This design was run with a modified .lib file in place of the original IHP SG13G2 PDK's. Gate delays, capacitances and power were changed (see the excerpt below), so these are not the results of the original IHP SG13G2. The PDK's .lef, .gds and wire RC files are unchanged.

===== config.mk =====
export PLATFORM = ihp-sg13g2
export DESIGN_NAME = stopwatch_ctrl
export DESIGN_NICKNAME = d
export VERILOG_FILES = /design/src/rtl/stopwatch_pkg.sv /design/src/rtl/bcd_digit_counter.sv /design/src/rtl/stopwatch_ctrl.sv
export SDC_FILE = /design/constraint.sdc
export NUM_CORES = 1
export LEC_CHECK = 0
export ABC_AREA = 1
export BUFFER_PORTS_ARGS = -buffer_cell sg13g2_buf_1
export CORE_UTILIZATION = 60
export DETAILED_ROUTE_END_ITERATION = 7
export LIB_FILES = /design/modified/sg13g2_stdcell_typ_1p20V_25C.lib
export PLACE_DENSITY = 0.95
export SLEW_MARGIN = 20
export SYNTH_ARGS = -nofsm -noshare
export SYNTH_HDL_FRONTEND = slang
export SYNTH_SLANG_ARGS = --single-unit

===== constraint.sdc =====
create_clock -name clock -period 2.6 [get_ports clock]
set_input_delay 0.26 -clock clock [delete_from_list [all_inputs] [get_ports clock]]
set_output_delay 0.26 -clock clock [all_outputs]
set_load 0.02 [all_outputs]

===== src/rtl/stopwatch_pkg.sv =====
// Shared types and constants for the stopwatch control core.
package stopwatch_pkg;

  typedef enum logic [1:0] {IDLE, RUN, PAUSE, LAP} sw_state_t;
  typedef logic [3:0] bcd_t;

  localparam int unsigned DIGIT_MAX_DEC = 9;
  localparam int unsigned DIGIT_MAX_SEX = 5;
  localparam int          NUM_DIGITS    = 8;

  // Digit order is c1,c10,s1,s10,m1,m10,h1,h10; only the tens of seconds and minutes stop at 5.
  function automatic int unsigned digit_max(input int idx);
    return (idx == 3 || idx == 5) ? DIGIT_MAX_SEX : DIGIT_MAX_DEC;
  endfunction

endpackage


===== src/rtl/bcd_digit_counter.sv =====
// One BCD digit of the carry chain; counts 0..MAX and carries when it wraps.
module bcd_digit_counter
  import stopwatch_pkg::*;
#(
  parameter int unsigned MAX = DIGIT_MAX_DEC
) (
  input  logic clock,
  input  logic reset,
  input  logic clr,
  input  logic carry_in,
  input  logic hold,
  output bcd_t q,
  output logic carry_out
);

  localparam bcd_t QMAX = bcd_t'(MAX);

  logic at_max;

  assign at_max    = (q == QMAX);
  assign carry_out = carry_in & at_max;

  always_ff @(posedge clock) begin
    if (reset || clr) begin
      q <= '0;
    end else if (carry_in && !hold) begin
      q <= at_max ? '0 : q + 4'd1;
    end
  end

endmodule


===== src/rtl/stopwatch_ctrl.sv =====
// Stopwatch run/pause/lap control and HH:MM:SS.hh BCD timekeeping.
// Optional lap feature is built only when STOPWATCH_LAP_EN is defined.
module stopwatch_ctrl
  import stopwatch_pkg::*;
#(
  parameter bit SATURATE               = 1'b1,
  parameter bit TICK_IS_REQUIRED_PULSE = 1'b1
) (
  input  logic        clock,
  input  logic        reset,
  input  logic        start_stop,
  input  logic        lap,
  input  logic        clear,
  input  logic        tick,
  output logic [31:0] display_value,
  output logic        timer_run,
  output logic        timer_clear,
  output logic        running,
  output logic        lap_active,
  output logic        overflow
);

  sw_state_t                   state, next_state;
  logic                        tick_evt;
  logic                        counting;
  logic                        clear_ev, ss_ev;
  logic                        hold;
  logic [NUM_DIGITS:0]         carry;
  logic [4*NUM_DIGITS-1:0]     live;

  generate
    if (TICK_IS_REQUIRED_PULSE) begin : g_tick_raw
      assign tick_evt = tick;
    end else begin : g_tick_edge
      logic tick_q;
      always_ff @(posedge clock) begin
        if (reset) tick_q <= 1'b0;
        else       tick_q <= tick;
      end
      assign tick_evt = tick & ~tick_q;
    end
  endgenerate

  // clear is only meaningful while stopped, and then it outranks start_stop.
  assign clear_ev = clear & (state == IDLE || state == PAUSE);
  assign ss_ev    = start_stop & ~clear_ev;
  assign counting = (state == RUN) || (state == LAP);

`ifdef STOPWATCH_LAP_EN
  logic                    lap_ev;
  logic [4*NUM_DIGITS-1:0] snapshot;

  assign lap_ev = lap & ~start_stop & counting;

  always_ff @(posedge clock) begin
    if (reset)                        snapshot <= '0;
    else if (lap_ev && state == RUN)  snapshot <= live;
  end
`else
  logic unused_lap;
  assign unused_lap = lap;
`endif

  // Counter chain: the top carry means the count sits at 99:59:59.99 and is ticking.
  assign carry[0] = tick_evt & counting;
  assign hold     = SATURATE & carry[NUM_DIGITS];

  for (genvar i = 0; i < NUM_DIGITS; i++) begin : g_digit
    bcd_digit_counter #(
      .MAX(digit_max(i))
    ) u_cnt (
      .clock    (clock),
      .reset    (reset),
      .clr      (clear_ev),
      .carry_in (carry[i]),
      .hold     (hold),
      .q        (live[4*i +: 4]),
      .carry_out(carry[i+1])
    );
  end

  always_ff @(posedge clock) begin
    if (reset)                  overflow <= 1'b0;
    else if (clear_ev)          overflow <= 1'b0;
    else if (carry[NUM_DIGITS]) overflow <= 1'b1;
  end

  always_ff @(posedge clock) begin
    if (reset) state <= IDLE;
    else       state <= next_state;
  end

  always_comb begin
    next_state = state;
    case (state)
      IDLE:  if (ss_ev) next_state = RUN;
      RUN: begin
        if (ss_ev) next_state = PAUSE;
`ifdef STOPWATCH_LAP_EN
        else if (lap_ev) next_state = LAP;
`endif
      end
      PAUSE: begin
        if (clear_ev)   next_state = IDLE;
        else if (ss_ev) next_state = RUN;
      end
`ifdef STOPWATCH_LAP_EN
      LAP: begin
        if (ss_ev)       next_state = PAUSE;
        else if (lap_ev) next_state = RUN;
      end
`endif
      default: next_state = IDLE;
    endcase
  end

  always_comb begin
    timer_run     = 1'b0;
    running       = 1'b0;
    lap_active    = 1'b0;
    display_value = live;
    case (state)
      RUN: begin
        timer_run = 1'b1;
        running   = 1'b1;
      end
`ifdef STOPWATCH_LAP_EN
      LAP: begin
        timer_run     = 1'b1;
        running       = 1'b1;
        lap_active    = 1'b1;
        display_value = snapshot;
      end
`endif
      default: ;
    endcase
    // Restart the prescaler whenever counting (re)starts or the count is zeroed.
    timer_clear = (state == IDLE || state == PAUSE) && (start_stop || clear);
  end

endmodule


===== ihp-sg13g2_excerpts/config.mk =====
# From ihp-sg13g2/config.mk (excerpt)
# The design's config.mk overrides what is set with ?=.
export DONT_USE_CELLS += \
sg13g2_lgcp_1 \
sg13g2_sighold \
sg13g2_slgcp_1 \
sg13g2_dfrbp_2
export IO_PLACER_V ?= Metal2
export IO_PLACER_H ?= Metal3
export CORE_MARGIN ?= 17.5
export PLACE_DENSITY ?= 0.65
export MIN_ROUTING_LAYER    ?= Metal2
export MAX_ROUTING_LAYER    ?= Metal5

===== ihp-sg13g2_excerpts/tech.lef =====
# From ihp-sg13g2/lef/sg13g2_tech.lef (excerpt)
LAYER Metal2
  TYPE ROUTING ;
  DIRECTION VERTICAL ;
  PITCH 0.48 ;
  WIDTH 0.20 ;
END Metal2
LAYER Metal3
  TYPE ROUTING ;
  DIRECTION HORIZONTAL ;
  PITCH 0.42 ;
  WIDTH 0.20 ;
END Metal3
LAYER Metal4
  TYPE ROUTING ;
  DIRECTION VERTICAL ;
  PITCH 0.48 ;
  WIDTH 0.20 ;
END Metal4
LAYER Metal5
  TYPE ROUTING ;
  DIRECTION HORIZONTAL ;
  PITCH 0.42 ;
  WIDTH 0.20 ;
END Metal5
# From ihp-sg13g2/lef/sg13g2_stdcell.lef (excerpt)
SITE CoreSite
  CLASS CORE ;
  SIZE 0.48 BY 3.78 ;
END CoreSite

===== ihp-sg13g2_excerpts/setRC.tcl =====
# From ihp-sg13g2/setRC.tcl (excerpt)
# kohm/um and pF/um, for estimates until the routed wires are extracted.
set_layer_rc -layer Metal2 -resistance 2.53519E-03 -capacitance 1.69121E-04
set_layer_rc -layer Metal3 -resistance 1.54329E-03 -capacitance 1.82832E-04
set_layer_rc -layer Metal4 -resistance 6.31424E-04 -capacitance 1.66454E-04
set_layer_rc -layer Metal5 -resistance 6.84051E-04 -capacitance 8.57431E-05
set_wire_rc -signal -resistance 2.07259E-03 -capacitance 1.73072E-04
set_wire_rc -clock -resistance 2.48603E-03 -capacitance 1.44812E-04

===== ihp-sg13g2_excerpts/modified/cells.lib =====
/* modified .lib: these are not the original PDK's values */
/* Excerpt of the modified library that the flow read. It holds, for a selection of cell families,
   the type with the most total area after synthesis of the first run. It also covers part of the
   worst setup path after synthesis of the first run. Some of that path's arcs have their delay
   table, with only the index points near the path's slews and loads. Further tables are examples,
   with their first few index points only. Other cells, attributes and tables are omitted. */
/* /design/modified/sg13g2_stdcell_typ_1p20V_25C.lib (modified) */
library (sg13g2_stdcell_typ_1p20V_25C) {
  delay_model : table_lookup;
  capacitive_load_unit (1,pf);
  leakage_power_unit : "1pW";
  time_unit : "1ns";
  voltage_unit : "1V";
  nom_voltage : 1.2;
  power_lut_template (POWER_7x7ds1) {
    variable_1 : input_transition_time;
    variable_2 : total_output_net_capacitance;
  }
  lu_table_template (TIMING_DELAY_7x7ds1) {
    variable_1 : input_net_transition;
    variable_2 : total_output_net_capacitance;
  }
  power_lut_template (passive_POWER_7x1ds1) {
    variable_1 : input_transition_time;
  }
  cell (sg13g2_a21oi_1) {
    area : 9.072;
    cell_leakage_power : 123.635;
    pin (Y) {
      direction : "output";
      function : "!((A1*A2)+B1)";
      max_capacitance : 0.3;
      internal_power () {
        related_pin : "B1";
        rise_power (POWER_7x7ds1) {
          index_1 ("0.0186, 0.0966");
          index_2 ("0.001, 0.0234, 0.039");
          values ( \
            "0.00231502, 0.00277691, 0.0027343", \
            "0.00225366, 0.00252001, 0.00256959" \
          );
        }
      }
    }
    pin (A1) {
      direction : "input";
      capacitance : 0.00271253;
    }
    pin (A2) {
      direction : "input";
      capacitance : 0.00274454;
    }
    pin (B1) {
      direction : "input";
      capacitance : 0.00259046;
    }
  }
  cell (sg13g2_a21oi_2) {
    area : 14.5152;
    pin (Y) {
      direction : "output";
      function : "!((A1*A2)+B1)";
      max_capacitance : 0.6;
      timing () {
        related_pin : "A1";
        timing_sense : negative_unate;
        timing_type : combinational;
        cell_fall (TIMING_DELAY_7x7ds1) {
          index_1 ("0.0966, 0.174, 0.3294");
          index_2 ("0.001, 0.0468");
          values ( \
            "0.0458812, 0.126475", \
            "0.058079, 0.152992", \
            "0.0748426, 0.195024" \
          );
        }
      }
    }
    pin (A1) {
      direction : "input";
      capacitance : 0.00523174;
    }
    pin (A2) {
      direction : "input";
      capacitance : 0.00547225;
    }
    pin (B1) {
      direction : "input";
      capacitance : 0.0050761;
    }
  }
  cell (sg13g2_and3_1) {
    area : 12.7008;
    cell_leakage_power : 131.996;
    pin (X) {
      direction : "output";
      function : "(A*B*C)";
      max_capacitance : 0.3;
      timing () {
        related_pin : "A";
        timing_sense : positive_unate;
        timing_type : combinational;
        cell_rise (TIMING_DELAY_7x7ds1) {
          index_1 ("0.0186, 0.0966");
          index_2 ("0.001, 0.0234, 0.039");
          values ( \
            "0.0737183, 0.135717, 0.171766", \
            "0.099794, 0.162211, 0.198497" \
          );
        }
      }
    }
    pin (A) {
      direction : "input";
      capacitance : 0.00286536;
    }
    pin (B) {
      direction : "input";
      capacitance : 0.00284128;
    }
    pin (C) {
      direction : "input";
      capacitance : 0.0028504;
    }
  }
  cell (sg13g2_buf_1) {
    area : 7.2576;
    cell_leakage_power : 140.103;
    pin (X) {
      direction : "output";
      function : "A";
      max_capacitance : 0.3;
      timing () {
        related_pin : "A";
        timing_sense : positive_unate;
        timing_type : combinational;
        cell_rise (TIMING_DELAY_7x7ds1) {
          index_1 ("0.0186, 0.0966, 0.174");
          index_2 ("0.001, 0.0234, 0.039");
          values ( \
            "0.0337966, 0.0784142, 0.108046", \
            "0.0564225, 0.101475, 0.131155", \
            "0.0705758, 0.11613, 0.145753" \
          );
        }
      }
    }
    pin (A) {
      direction : "input";
      capacitance : 0.0026029;
    }
  }
  cell (sg13g2_dfrbpq_1) {
    area : 48.9888;
    cell_leakage_power : 653.46;
    pin (Q) {
      direction : "output";
      function : "IQ";
      max_capacitance : 0.3;
      timing () {
        related_pin : "CLK";
        timing_sense : non_unate;
        timing_type : rising_edge;
        cell_rise (TIMING_DELAY_7x7ds1) {
          index_1 ("0.0186, 0.0966, 0.174");
          index_2 ("0.001, 0.0234, 0.039");
          values ( \
            "0.112545, 0.15952, 0.190708", \
            "0.139596, 0.186985, 0.218256", \
            "0.158077, 0.20538, 0.236643" \
          );
        }
      }
    }
    pin (CLK) {
      direction : "input";
      capacitance : 0.00282507;
      internal_power () {
        rise_power (passive_POWER_7x1ds1) {
          index_1 ("0.0186, 0.0966");
          values ( \
            "0.010384, 0.0100209" \
          );
        }
      }
    }
    pin (D) {
      direction : "input";
      capacitance : 0.00144801;
    }
    pin (RESET_B) {
      direction : "input";
      capacitance : 0.00518839;
    }
    ff (IQ,IQN) {
      clear : "RESET_B'";
      clocked_on : "CLK";
      next_state : "D";
    }
  }
  cell (sg13g2_inv_1) {
    area : 5.4432;
    cell_leakage_power : 73.7137;
    pin (Y) {
      direction : "output";
      function : "!(A)";
      max_capacitance : 0.3;
      timing () {
        related_pin : "A";
        timing_sense : negative_unate;
        timing_type : combinational;
        cell_rise (TIMING_DELAY_7x7ds1) {
          index_1 ("0.0186, 0.0966");
          index_2 ("0.001, 0.0234");
          values ( \
            "0.0201534, 0.083199", \
            "0.0390367, 0.124831" \
          );
        }
      }
    }
    pin (A) {
      direction : "input";
      capacitance : 0.00332624;
    }
  }
  cell (sg13g2_nand2_1) {
    area : 7.2576;
    cell_leakage_power : 64.184;
    pin (Y) {
      direction : "output";
      function : "!(A*B)";
      max_capacitance : 0.3;
      timing () {
        related_pin : "B";
        timing_sense : negative_unate;
        timing_type : combinational;
        cell_fall (TIMING_DELAY_7x7ds1) {
          index_1 ("0.0186, 0.0966");
          index_2 ("0.001, 0.0234");
          values ( \
            "0.0294512, 0.107667", \
            "0.0501433, 0.13865" \
          );
        }
      }
      internal_power () {
        related_pin : "B";
        rise_power (POWER_7x7ds1) {
          index_1 ("0.0186, 0.0966");
          index_2 ("0.001, 0.0234");
          values ( \
            "0.00159206, 0.00171248", \
            "0.00146756, 0.00160138" \
          );
        }
      }
    }
    pin (A) {
      direction : "input";
      capacitance : 0.00380943;
    }
    pin (B) {
      direction : "input";
      capacitance : 0.00393112;
    }
  }
  cell (sg13g2_nand2_2) {
    area : 10.8864;
    pin (Y) {
      direction : "output";
      function : "!(A*B)";
      max_capacitance : 0.6;
      timing () {
        related_pin : "A";
        timing_sense : negative_unate;
        timing_type : combinational;
        cell_rise (TIMING_DELAY_7x7ds1) {
          index_1 ("0.0186, 0.0966");
          index_2 ("0.001, 0.0468");
          values ( \
            "0.0171736, 0.0728222", \
            "0.0327364, 0.108656" \
          );
        }
      }
    }
    pin (A) {
      direction : "input";
      capacitance : 0.00738094;
    }
    pin (B) {
      direction : "input";
      capacitance : 0.00754133;
    }
  }
  cell (sg13g2_nor2_1) {
    area : 7.2576;
    cell_leakage_power : 89.5574;
    pin (Y) {
      direction : "output";
      function : "!(A+B)";
      max_capacitance : 0.3;
    }
    pin (A) {
      direction : "input";
      capacitance : 0.00316231;
    }
    pin (B) {
      direction : "input";
      capacitance : 0.00303582;
    }
  }
  cell (sg13g2_nor3_2) {
    area : 16.3296;
    pin (Y) {
      direction : "output";
      function : "!(A+B+C)";
      max_capacitance : 0.6;
      timing () {
        related_pin : "A";
        timing_sense : negative_unate;
        timing_type : combinational;
        cell_rise (TIMING_DELAY_7x7ds1) {
          index_1 ("0.0186, 0.0966");
          index_2 ("0.001, 0.0468");
          values ( \
            "0.0600455, 0.236081", \
            "0.0816057, 0.259609" \
          );
        }
      }
    }
    pin (A) {
      direction : "input";
      capacitance : 0.00599008;
    }
    pin (B) {
      direction : "input";
      capacitance : 0.00598187;
    }
    pin (C) {
      direction : "input";
      capacitance : 0.00579472;
    }
  }
  cell (sg13g2_o21ai_1) {
    area : 9.072;
    cell_leakage_power : 119.042;
    pin (Y) {
      direction : "output";
      function : "!((A1+A2)*B1)";
      max_capacitance : 0.3;
      timing () {
        related_pin : "A1";
        timing_sense : negative_unate;
        timing_type : combinational;
        cell_rise (TIMING_DELAY_7x7ds1) {
          index_1 ("0.0186, 0.0966, 0.174");
          index_2 ("0.001, 0.0234, 0.039");
          values ( \
            "0.0401049, 0.134176, 0.19859", \
            "0.057209, 0.153619, 0.218203", \
            "0.0683304, 0.170259, 0.235079" \
          );
        }
      }
    }
    pin (A1) {
      direction : "input";
      capacitance : 0.00404586;
    }
    pin (A2) {
      direction : "input";
      capacitance : 0.00400872;
    }
    pin (B1) {
      direction : "input";
      capacitance : 0.00385156;
    }
  }
  cell (sg13g2_tiehi) {
    area : 7.2576;
    cell_leakage_power : 52.2595;
    pin (L_HI) {
      direction : "output";
      function : "1";
    }
  }
  cell (sg13g2_xnor2_1) {
    area : 14.5152;
    cell_leakage_power : 165.552;
    pin (Y) {
      direction : "output";
      function : "!(A^B)";
      max_capacitance : 0.3;
      timing () {
        related_pin : "A";
        timing_sense : non_unate;
        timing_type : combinational;
        cell_rise (TIMING_DELAY_7x7ds1) {
          index_1 ("0.0186, 0.0966");
          index_2 ("0.001, 0.0234");
          values ( \
            "0.0576599, 0.1976", \
            "0.0868541, 0.231698" \
          );
        }
      }
    }
    pin (A) {
      direction : "input";
      capacitance : 0.00607153;
    }
    pin (B) {
      direction : "input";
      capacitance : 0.00549537;
    }
  }
}

Results with the modified .lib:
### The excerpt's cells in the synthesized netlist of the first run

Cells by type
* dfrbpq_1: number 35, area of all instances 1714.6 sq um
* a21oi_1: number 33, area of all instances 299.4 sq um
* nand2_1: number 37, area of all instances 268.5 sq um
* nor2_1: number 29, area of all instances 210.5 sq um
* o21ai_1: number 19, area of all instances 172.4 sq um
* xnor2_1: number 11, area of all instances 159.7 sq um
* inv_1: number 29, area of all instances 157.9 sq um
* nor3_2: number 4, area of all instances 65.3 sq um
* a21oi_2: number 4, area of all instances 58.1 sq um
* buf_1: number 6, area of all instances 43.5 sq um
* nand2_2: number 3, area of all instances 32.7 sq um
* and3_1: number 2, area of all instances 25.4 sq um
* tiehi: number 1, area of all instances 7.3 sq um
* types not in the excerpt (13): number 50, area of all instances 479.0 sq um
* all cells: number 263, area of all instances 3694.1 sq um

### Cell delays on the worst setup path before layout of the first run

No wires, ideal clock.

* path type: input -> register
* arrival at the input port: 0.2600 ns

Arc by arc
* nand2_1: timing arc B -> Y, edge in and out rise -> fall, slew at the input 0.0000 ns, fanout 4, load 0.0120 pF, cell delay 0.0618 ns, output arrival 0.3218 ns
* nor3_1: timing arc A -> Y, edge in and out fall -> rise, slew at the input 0.0682 ns, fanout 1, load 0.0041 pF, cell delay 0.1037 ns, output arrival 0.4255 ns
* nand2_1: timing arc B -> Y, edge in and out rise -> fall, slew at the input 0.0824 ns, fanout 2, load 0.0106 pF, cell delay 0.0834 ns, output arrival 0.5089 ns
* nor3_2: timing arc C -> Y, edge in and out fall -> rise, slew at the input 0.0640 ns, fanout 4, load 0.0148 pF, cell delay 0.1060 ns, output arrival 0.6149 ns
* a21oi_2: timing arc A1 -> Y, edge in and out rise -> fall, slew at the input 0.1170 ns, fanout 7, load 0.0256 pF, cell delay 0.0944 ns, output arrival 0.7093 ns
* nand2_2: timing arc A -> Y, edge in and out fall -> rise, slew at the input 0.0751 ns, fanout 9, load 0.0395 pF, cell delay 0.0876 ns, output arrival 0.7969 ns
* nand2_2: timing arc A -> Y, edge in and out rise -> fall, slew at the input 0.0849 ns, fanout 1, load 0.0061 pF, cell delay 0.0492 ns, output arrival 0.8461 ns
* nor3_2: timing arc A -> Y, edge in and out fall -> rise, slew at the input 0.0362 ns, fanout 1, load 0.0014 pF, cell delay 0.0666 ns, output arrival 0.9127 ns

* data arrival time: 0.9127 ns
* data required time: 2.5115 ns
* path slack: 1.5988 ns

Results with the modified .lib:
==> metrics.cfg, run 1 <==
[timing]
fmax_mhz = 653.6
period_share = 0.5884
min_period_ns = 1.530
grt_setup_unrepaired = false
drv_fanout = 0
tightest_slew_ns = 0.2802
drv_slew = 0
final.setup_skew_ns = 0.003794
finalSetupViolations = 0
relSlewSlack = 0.8883
finalHoldViolCount = 0
setup_tns_ns = 0
setup_slack_ns = 1.070

[layout]
area_growth_pct = 19.45
final_layout_size_suffix_gt1_frac = 0.09375
mostFrequentLayoutCells = buf_1 (48), nand2_1 (37), dfrbpq_1 (35), tiehi (35), a21oi_1 (33)
fin_util = 0.7506
diodes = 0
final_common_cell = buf_1
finalNetCount = 355

[cts]
numCtsBuffers = 9
cts_tree = built
htree_levels = 3
clock-sinks = 35
hold_buffers = 0
clock_tree.root_cell = buf_4
clk_pin_slew_ns = 0.03
clk_path_buf_depth = 2
cts_setup_buffers = 0
insertion_delay_ns = 0.15
post_cts_resize_count = 0

[worst_hold_path]
hp-class = input pin to flop
hold_depth = 2
holdPathEnd = state[0]
min_from = reset

[drt]
finalWirelength_um = 6927
drc = 0
drt_iter0_drc = 129
postRouteAntennaNets = 0
vias_per_cell = 5.585
drtPass1Iterations = 4
wl_per_cell_um = 19.68
vias = 1966

[placed_design]
dp_hpwl_um = 5311
place.gp.congestion = 0.4864
portBuffers = 40
preCtsSetupSlack_ns = 1.181

[worst_setup_path]
ff2ff_setup_slack_ns = 1.07
end_kind = flop
slowest_delay_ns = 0.24
arrival_ns = 1.59
crit_buf_inv = 4
crit_type = flop to flop
crit_chain = nand2_1 -> nor2_1 -> buf_1 -> nand3_1 -> nor3_2 -> a21oi_2 -> buf_1 -> buf_1 -> inv_1 -> nand2_1 -> a21oi_1
rr_endpoint = g_digit[3].u_cnt.q[3]
crit_fanout = 8
crit_top_cell = buf_1
crit_required_ns = 2.66
start_kind = flop
path_delay_family = simple AND/OR/NAND/NOR gates
r2r_start = g_digit[3].u_cnt.q[0]
crit_slowest_cell = nor2_1
ff2ff_path_depth = 11

[global_routing]
grt-ovfl-total = 0
grt_use_total = 0.07912
grt_pass1_vias = 1860
antenna_found_initial = 0
grt_pass1_wl_um = 11310
grt_max_degree = 9

[die]
die_width_um = 113.5
die_h_um = 113.5
core_area_um2 = 5879
die_area_um2 = 12870
initial_utilization = 0.6284
core.rowCount = 20
io_pins = 43
taps = 0

[synth]
avgSynthCellArea_um2 = 14.05
synth_area_um2 = 3694
synth_cells = 263
synth_seq_cells = 35
ys_warn_count = 1
ys.flop_type = dfrbpq_1
ys_seq_area_frac = 0.4641
synth_cell_types = 26

[outcome]
status = completed

[run]
maxCapViolCount = 0

[power]
power_w = 0.0009789
power.density_nw_per_um2 = 221.8
ir_worst_vdd_uv = 1644
cellLeakagePower_nw = 109.7

[where the power goes]
| part | internal [W] | total (W) | switching (W) |
|---|---|---|---|
| Combinational | 0.00000507 | 0.0000277 | 0.0000226 |
| Clock | 0.000130 | 0.000263 | 0.000133 |
| Sequential | 0.000687 | 0.000688 | 0.000000648 |
[worst max path at each step]
stage	slack (ns)	end	depth (start not counted)	start
after CTS	1.12	g_digit[3].u_cnt.q[3]	11	g_digit[3].u_cnt.q[0]
after global placement	1.24	g_digit[3].u_cnt.q[2]	11	g_digit[3].u_cnt.q[0]
final	1.07	g_digit[3].u_cnt.q[3]	11	g_digit[3].u_cnt.q[0]
after global routing	0.94	g_digit[3].u_cnt.q[3]	11	g_digit[3].u_cnt.q[0]
after detailed placement	1.18	g_digit[3].u_cnt.q[3]	11	g_digit[3].u_cnt.q[0]
after floorplan	1.60	g_digit[3].u_cnt.q[1]	8	tick
[registers in the layout, indices dropped and copies added, names as in the netlist]
name,flops
overflow,1
state,2
g_digit.u_cnt.q,32
[metrics by stage]
stage | instances | hold WS [ns] | instance area [µm²]
5_1_grt | 352 | 0.2097 | 4413
3_5_place_dp | 338 | 0.2111 | 4237
2_1_floorplan | 297 | 0.2065 | 3941
6_report | 352 | 0.2172 | 4413
4_1_cts | 352 | 0.2116 | 4413
3_3_place_gp | 338 | 0.2011 | 4237
[Yosys cell counts, types with 2 or more instances]
library cell | count | area, µm²
and3_1 | 2 | 25.40
nand3_1 | 18 | 163.3
xnor2_1 | 11 | 159.7
xor2_1 | 2 | 29.03
nor3_1 | 5 | 45.36
a21oi_2 | 4 | 58.06
nor2_1 | 29 | 210.5
nor3_2 | 4 | 65.32
nand2_1 | 37 | 268.5
nand4_1 | 8 | 87.09
inv_1 | 29 | 157.9
nand2_2 | 3 | 32.66
o21ai_1 | 19 | 172.4
a21oi_1 | 33 | 299.4
nor2b_1 | 4 | 36.29
dfrbpq_1 | 35 | 1715
buf_1 | 6 | 43.55
nor2_2 | 2 | 21.77
inv_2 | 5 | 36.29
[routing by layer]
layer / wire length (µm) / vias up / GRT usage / share of wire
Metal1: - / 1027 / - / -
Metal2: 4013 / 854 / 0.2289 / 0.58
Metal3: 2560 / 83 / 0.1020 / 0.37
Metal4: 350 / 2 / 0.001506 / 0.051
Metal5: 3 / - / 0 / 0.00043
[layout make-up]
class / instances / area [µm²]
Clock buffer: 14 / 176.0
Fill cell: 279 / 1466
Inverter: 35 / 205.0
Multi-Input combinational cell: 184 / 1707
Sequential cell: 35 / 1715
Tie cell: 36 / 261.3
Timing Repair Buffer: 48 / 348.4
[cells by family after synthesis]
kind of cell / count (synthesis) / share of synthesized area
buffers and inverters: 42 / 0.06974
and+or+nand+nor: 114 / 0.2642
xor gates and xnor gates: 13 / 0.05108
AOI/OAI and AO/OA: 57 / 0.1469
other: 2 / 0.003929
DFF: 35 / 0.4641
Note: power is estimated with default switching activity, not from simulation.
==> inputs of run 2 (changes only) <==
- CORE_UTILIZATION: 60 -> 56
- PLACE_DENSITY: 0.95 -> 0.9
- clock period: 2.6 -> 1.55 ns (I/O delays scaled with it)
Results with the modified .lib:
==> metrics.cfg, run 2 (synthesis gave the netlist of run 1 again) <==
[global_routing]
grt_pass1_wl_um = 11120
grt_use_total = 0.07181
antenna_found_initial = 0
grt_max_degree = 9
grt-ovfl-total = 0
grt_pass1_vias = 1914

[power]
ir_worst_vdd_uv = 3238
power_w = 0.001641
power.density_nw_per_um2 = 371.9
cellLeakagePower_nw = 135.0

[worst_hold_path]
hold_depth = 2
hp-class = input pin to flop
holdPathEnd = state[0]
min_from = reset

[worst_setup_path]
rr_endpoint = g_digit[1].u_cnt.q[3]
crit_type = flop to flop
end_kind = flop
crit_fanout = 8
r2r_start = g_digit[3].u_cnt.q[1]
ff2ff_setup_slack_ns = 0.29
arrival_ns = 1.32
crit_required_ns = 1.61
start_kind = flop
ff2ff_path_depth = 9

[timing]
finalSetupViolations = 0
setup_tns_ns = 0
final.setup_skew_ns = 0.003518
grt_setup_unrepaired = false
tightest_slew_ns = 0.2437
period_share = 0.8112
drv_fanout = 0
fmax_mhz = 795.4
drv_slew = 0
finalHoldViolCount = 0
fin_hold_ws_ns = 0.1087
min_period_ns = 1.257
setup_slack_ns = 0.2927
relSlewSlack = 0.9028

[layout]
largest_reg_flops = 32
final_common_cell = buf_1
diodes = 0
final_area_um2 = 4413
fillers = 340
mostFrequentLayoutCells = buf_1 (48), nand2_1 (37), dfrbpq_1 (35), tiehi (35), a21oi_1 (33)
finalNetCount = 355
top_register = g_digit.u_cnt.q
area_growth_pct = 19.45
final_layout_size_suffix_gt1_frac = 0.09375
top_regs = g_digit.u_cnt.q x32, state x2, overflow x1
multi_input_area_um2 = 1707
regArea_um2 = 1715

[drt]
postRouteAntennaNets = 0
finalWirelength_um = 6577
drtPass1Iterations = 4
wl_per_cell_um = 18.68
vias = 1909
drt_iter0_drc = 123
drc = 0
vias_per_cell = 5.423

[cts]
numCtsBuffers = 9
htree_levels = 3
hold_buffers = 0
clk_path_buf_depth = 2
clock_tree.root_cell = buf_4
cts_setup_buffers = 0
cts_tree = built
clk_pin_slew_ns = 0.03
clock-sinks = 35
post_cts_resize_count = 0
insertion_delay_ns = 0.15

[placed_design]
portBuffers = 40
dp_hpwl_um = 5117
placed_cell_area_um2 = 4237
place.gp.congestion = 0.4704
preCtsSetupSlack_ns = 0.3208

[die]
die_width_um = 116.2
die_area_um2 = 13510
core_area_um2 = 6401
taps = 0
die_h_um = 116.2
initial_utilization = 0.5771
core.rowCount = 21
io_pins = 43

[outcome]
status = completed

[run]
maxCapViolCount = 0

[run 2: cell counts in the layout (fill, tap and decap cells not counted)]
Identical to the previous run, type by type.
[run 2: worst max path at each step]
| stage | from | endpoint | slack, ns | depth (start not counted) |
|---|---|---|---|---|
| finish | g_digit[3].u_cnt.q[1] | g_digit[1].u_cnt.q[3] | 0.29 | 9 |
| global route | g_digit[3].u_cnt.q[1] | g_digit[1].u_cnt.q[3] | 0.15 | 9 |
| CTS | g_digit[3].u_cnt.q[1] | g_digit[1].u_cnt.q[3] | 0.30 | 9 |
| detailed placement | g_digit[3].u_cnt.q[1] | g_digit[4].u_cnt.q[3] | 0.32 | 10 |
| global placement | g_digit[3].u_cnt.q[0] | g_digit[1].u_cnt.q[3] | 0.39 | 8 |
| floorplan | g_digit[4].u_cnt.q[0] | g_digit[3].u_cnt.q[1] | 0.56 | 8 |
[run 2: metrics by stage]
step / util / cells
2_1_floorplan: - / 297
3_3_place_gp: 0.6618 / 338
3_5_place_dp: 0.6618 / 338
4_1_cts: 0.6893 / 352
5_1_grt: 0.6893 / 352
6_report: 0.6893 / 352
[run 2: critical path, stage by stage, from the launching register on]
cell,delay [ns]
dfrbpq_1,0.15
inv_1,0.06
nand2_1,0.06
nor2_1,0.20
nand3_1,0.15
nor3_2,0.12
a21oi_2,0.12
nor2_1,0.15
inv_1,0.08
a21oi_1,0.07
[run 2: per-layer routing]
metal   up-vias  wire length [µm]  global-route usage
Metal1     1026                 -                   -
Metal2      823              3680              0.1981
Metal3       60              2599              0.1007
Metal4        0               297            0.002107
Metal5        -                 0                   0
[run 2: final cells by class]
| class | count | area share |
|---|---|---|
| clock buffer | 14 | 0.03988 |
| inverter | 35 | 0.04646 |
| multi-input combinational | 184 | 0.3869 |
| sequential | 35 | 0.3886 |
| tie | 36 | 0.05921 |
| timing repair buffer | 48 | 0.07895 |
[run 2: power breakdown]
group	switching [W]	internal, W	total [W]
clock	0.000222	0.000217	0.000440
combinational	0.0000382	0.00000851	0.0000468
sequential	0.00000123	0.00115	0.00115
==> inputs of run 3 (changes only) <==
- clock period: 1.55 -> 1.2 ns (I/O delays scaled with it)
Results with the modified .lib:
==> metrics.cfg, run 3 (synthesis gave the netlist of run 1 again) <==
[layout]
final_common_cell = buf_1
top_register = g_digit.u_cnt.q
final_layout_size_suffix_gt1_frac = 0.09615
top_regs = g_digit.u_cnt.q x32, state x2, overflow x1
largest_reg_flops = 32
fillers = 322
finalNetCount = 367
diodes = 0
area_growth_pct = 21.91
mostFrequentLayoutCells = buf_1 (59), nand2_1 (37), dfrbpq_1 (35), tiehi (35), a21oi_1 (33)
final_area_um2 = 4503

[worst_setup_path]
arrival_ns = 1.16
crit_type = flop to flop
crit_required_ns = 1.26
crit_fanout = 5
end_kind = flop
start_kind = flop

[timing]
final.setup_skew_ns = 0.001923
relSlewSlack = 0.9373
period_share = 0.9162
tightest_slew_ns = 0.1573
fmax_mhz = 909.6
finalSetupViolations = 0
finalHoldViolCount = 0
fin_hold_ws_ns = 0.06870
grt_setup_unrepaired = true
drv_slew = 0
min_period_ns = 1.099
drv_fanout = 0
setup_tns_ns = 0

[cts]
clock-sinks = 35
clk_pin_slew_ns = 0.03
insertion_delay_ns = 0.15
cts_tree = built
hold_buffers = 0
clk_path_buf_depth = 2
htree_levels = 3
numCtsBuffers = 9
clock_tree.root_cell = buf_4

[drt]
drt_iter0_drc = 150
vias_per_cell = 5.327
finalWirelength_um = 6571
postRouteAntennaNets = 0
drtPass1Iterations = 5
vias = 1939
wl_per_cell_um = 18.05
drc = 0

[global_routing]
grt_max_degree = 9
grt-ovfl-total = 0
antenna_found_initial = 0
grt_pass1_vias = 1876
grt_pass1_wl_um = 10750
grt_use_total = 0.07009

[placed_design]
place.gp.congestion = 0.4713
portBuffers = 40
dp_hpwl_um = 5199
placed_cell_area_um2 = 4266

[die]
initial_utilization = 0.5771
core_area_um2 = 6401
taps = 0
die_area_um2 = 13510
die_width_um = 116.2
io_pins = 43
die_h_um = 116.2
core.rowCount = 21

[run]
maxCapViolCount = 0

[worst_hold_path]
hp-class = input pin to flop

[power]
ir_worst_vdd_uv = 4329
cellLeakagePower_nw = 133.7
power_w = 0.002120
power.density_nw_per_um2 = 470.7

[outcome]
status = completed

[run 3: changes by cell type in the layout (fill, tap and decap cells not counted), sizes merged]
cell,delta
buf,+12
[run 3: area by class of cell]
cell class                      count  area, µm²  area share
Timing Repair Buffer               60      437.3     0.09710
Clock buffer                       14      176.0     0.03908
Sequential cell                    35       1715      0.3807
Multi-Input combinational cell    184       1707      0.3791
Tie cell                           36      261.3     0.05802
Inverter                           35      206.8     0.04593
[run 3: routing by layer]
layer / GRT usage / wire length (µm) / vias to the layer above
Metal1: - / - / 1054
Metal2: 0.1956 / 3586 / 817
Metal3: 0.09805 / 2695 / 66
Metal4: 0 / 275 / 2
Metal5: 0 / 13 / -
[run 3: worst paths after layout]
check / from / to / slack (ns) / cells after the start
max reg2reg: g_digit[2].u_cnt.q[0] / g_digit[0].u_cnt.q[3] / 0.10 / 11
min: reset / state[0] / 0.07 / 2
min reg2reg: overflow / overflow / 0.21 / 2
max: g_digit[2].u_cnt.q[0] / g_digit[0].u_cnt.q[3] / 0.10 / 11
[run 3: report_power, final]
part | internal [W] | switching [W] | total (W)
Combinational | 0.0000110 | 0.0000483 | 0.0000594
Sequential | 0.00149 | 0.00000163 | 0.00149
Clock | 0.000280 | 0.000289 | 0.000569
Total | 0.00178 | 0.000339 | 0.00212
[run 3: critical path, stage by stage, from the launching register on]
cell and delay, ns:
dfrbpq_1 0.17, inv_1 0.06, nor2_1 0.06, nand2_1 0.08, nor2_1 0.06, nand2_1 0.08, nor3_2 0.15, buf_1 0.07
a21oi_1 0.08, nand2_1 0.08, o21ai_1 0.05, a21oi_1 0.06
[run 3: what timing repair did]
| action | in CTS | in global routing |
|---|---|---|
| resized for setup | 0 | 2 |
| endpoints found under the setup margin | 0 | 13 |
| setup buffers | 0 | 8 |
[run 3: stage by stage]
step,util,std cells,setup WS [ns]
finish,0.7035,364,0.1006
detailed placement,0.6664,342,0.06261
global route,0.7035,364,-0.01765
floorplan,-,297,0.2136
CTS,0.6939,356,0.05118
global placement,0.6664,342,0.1158
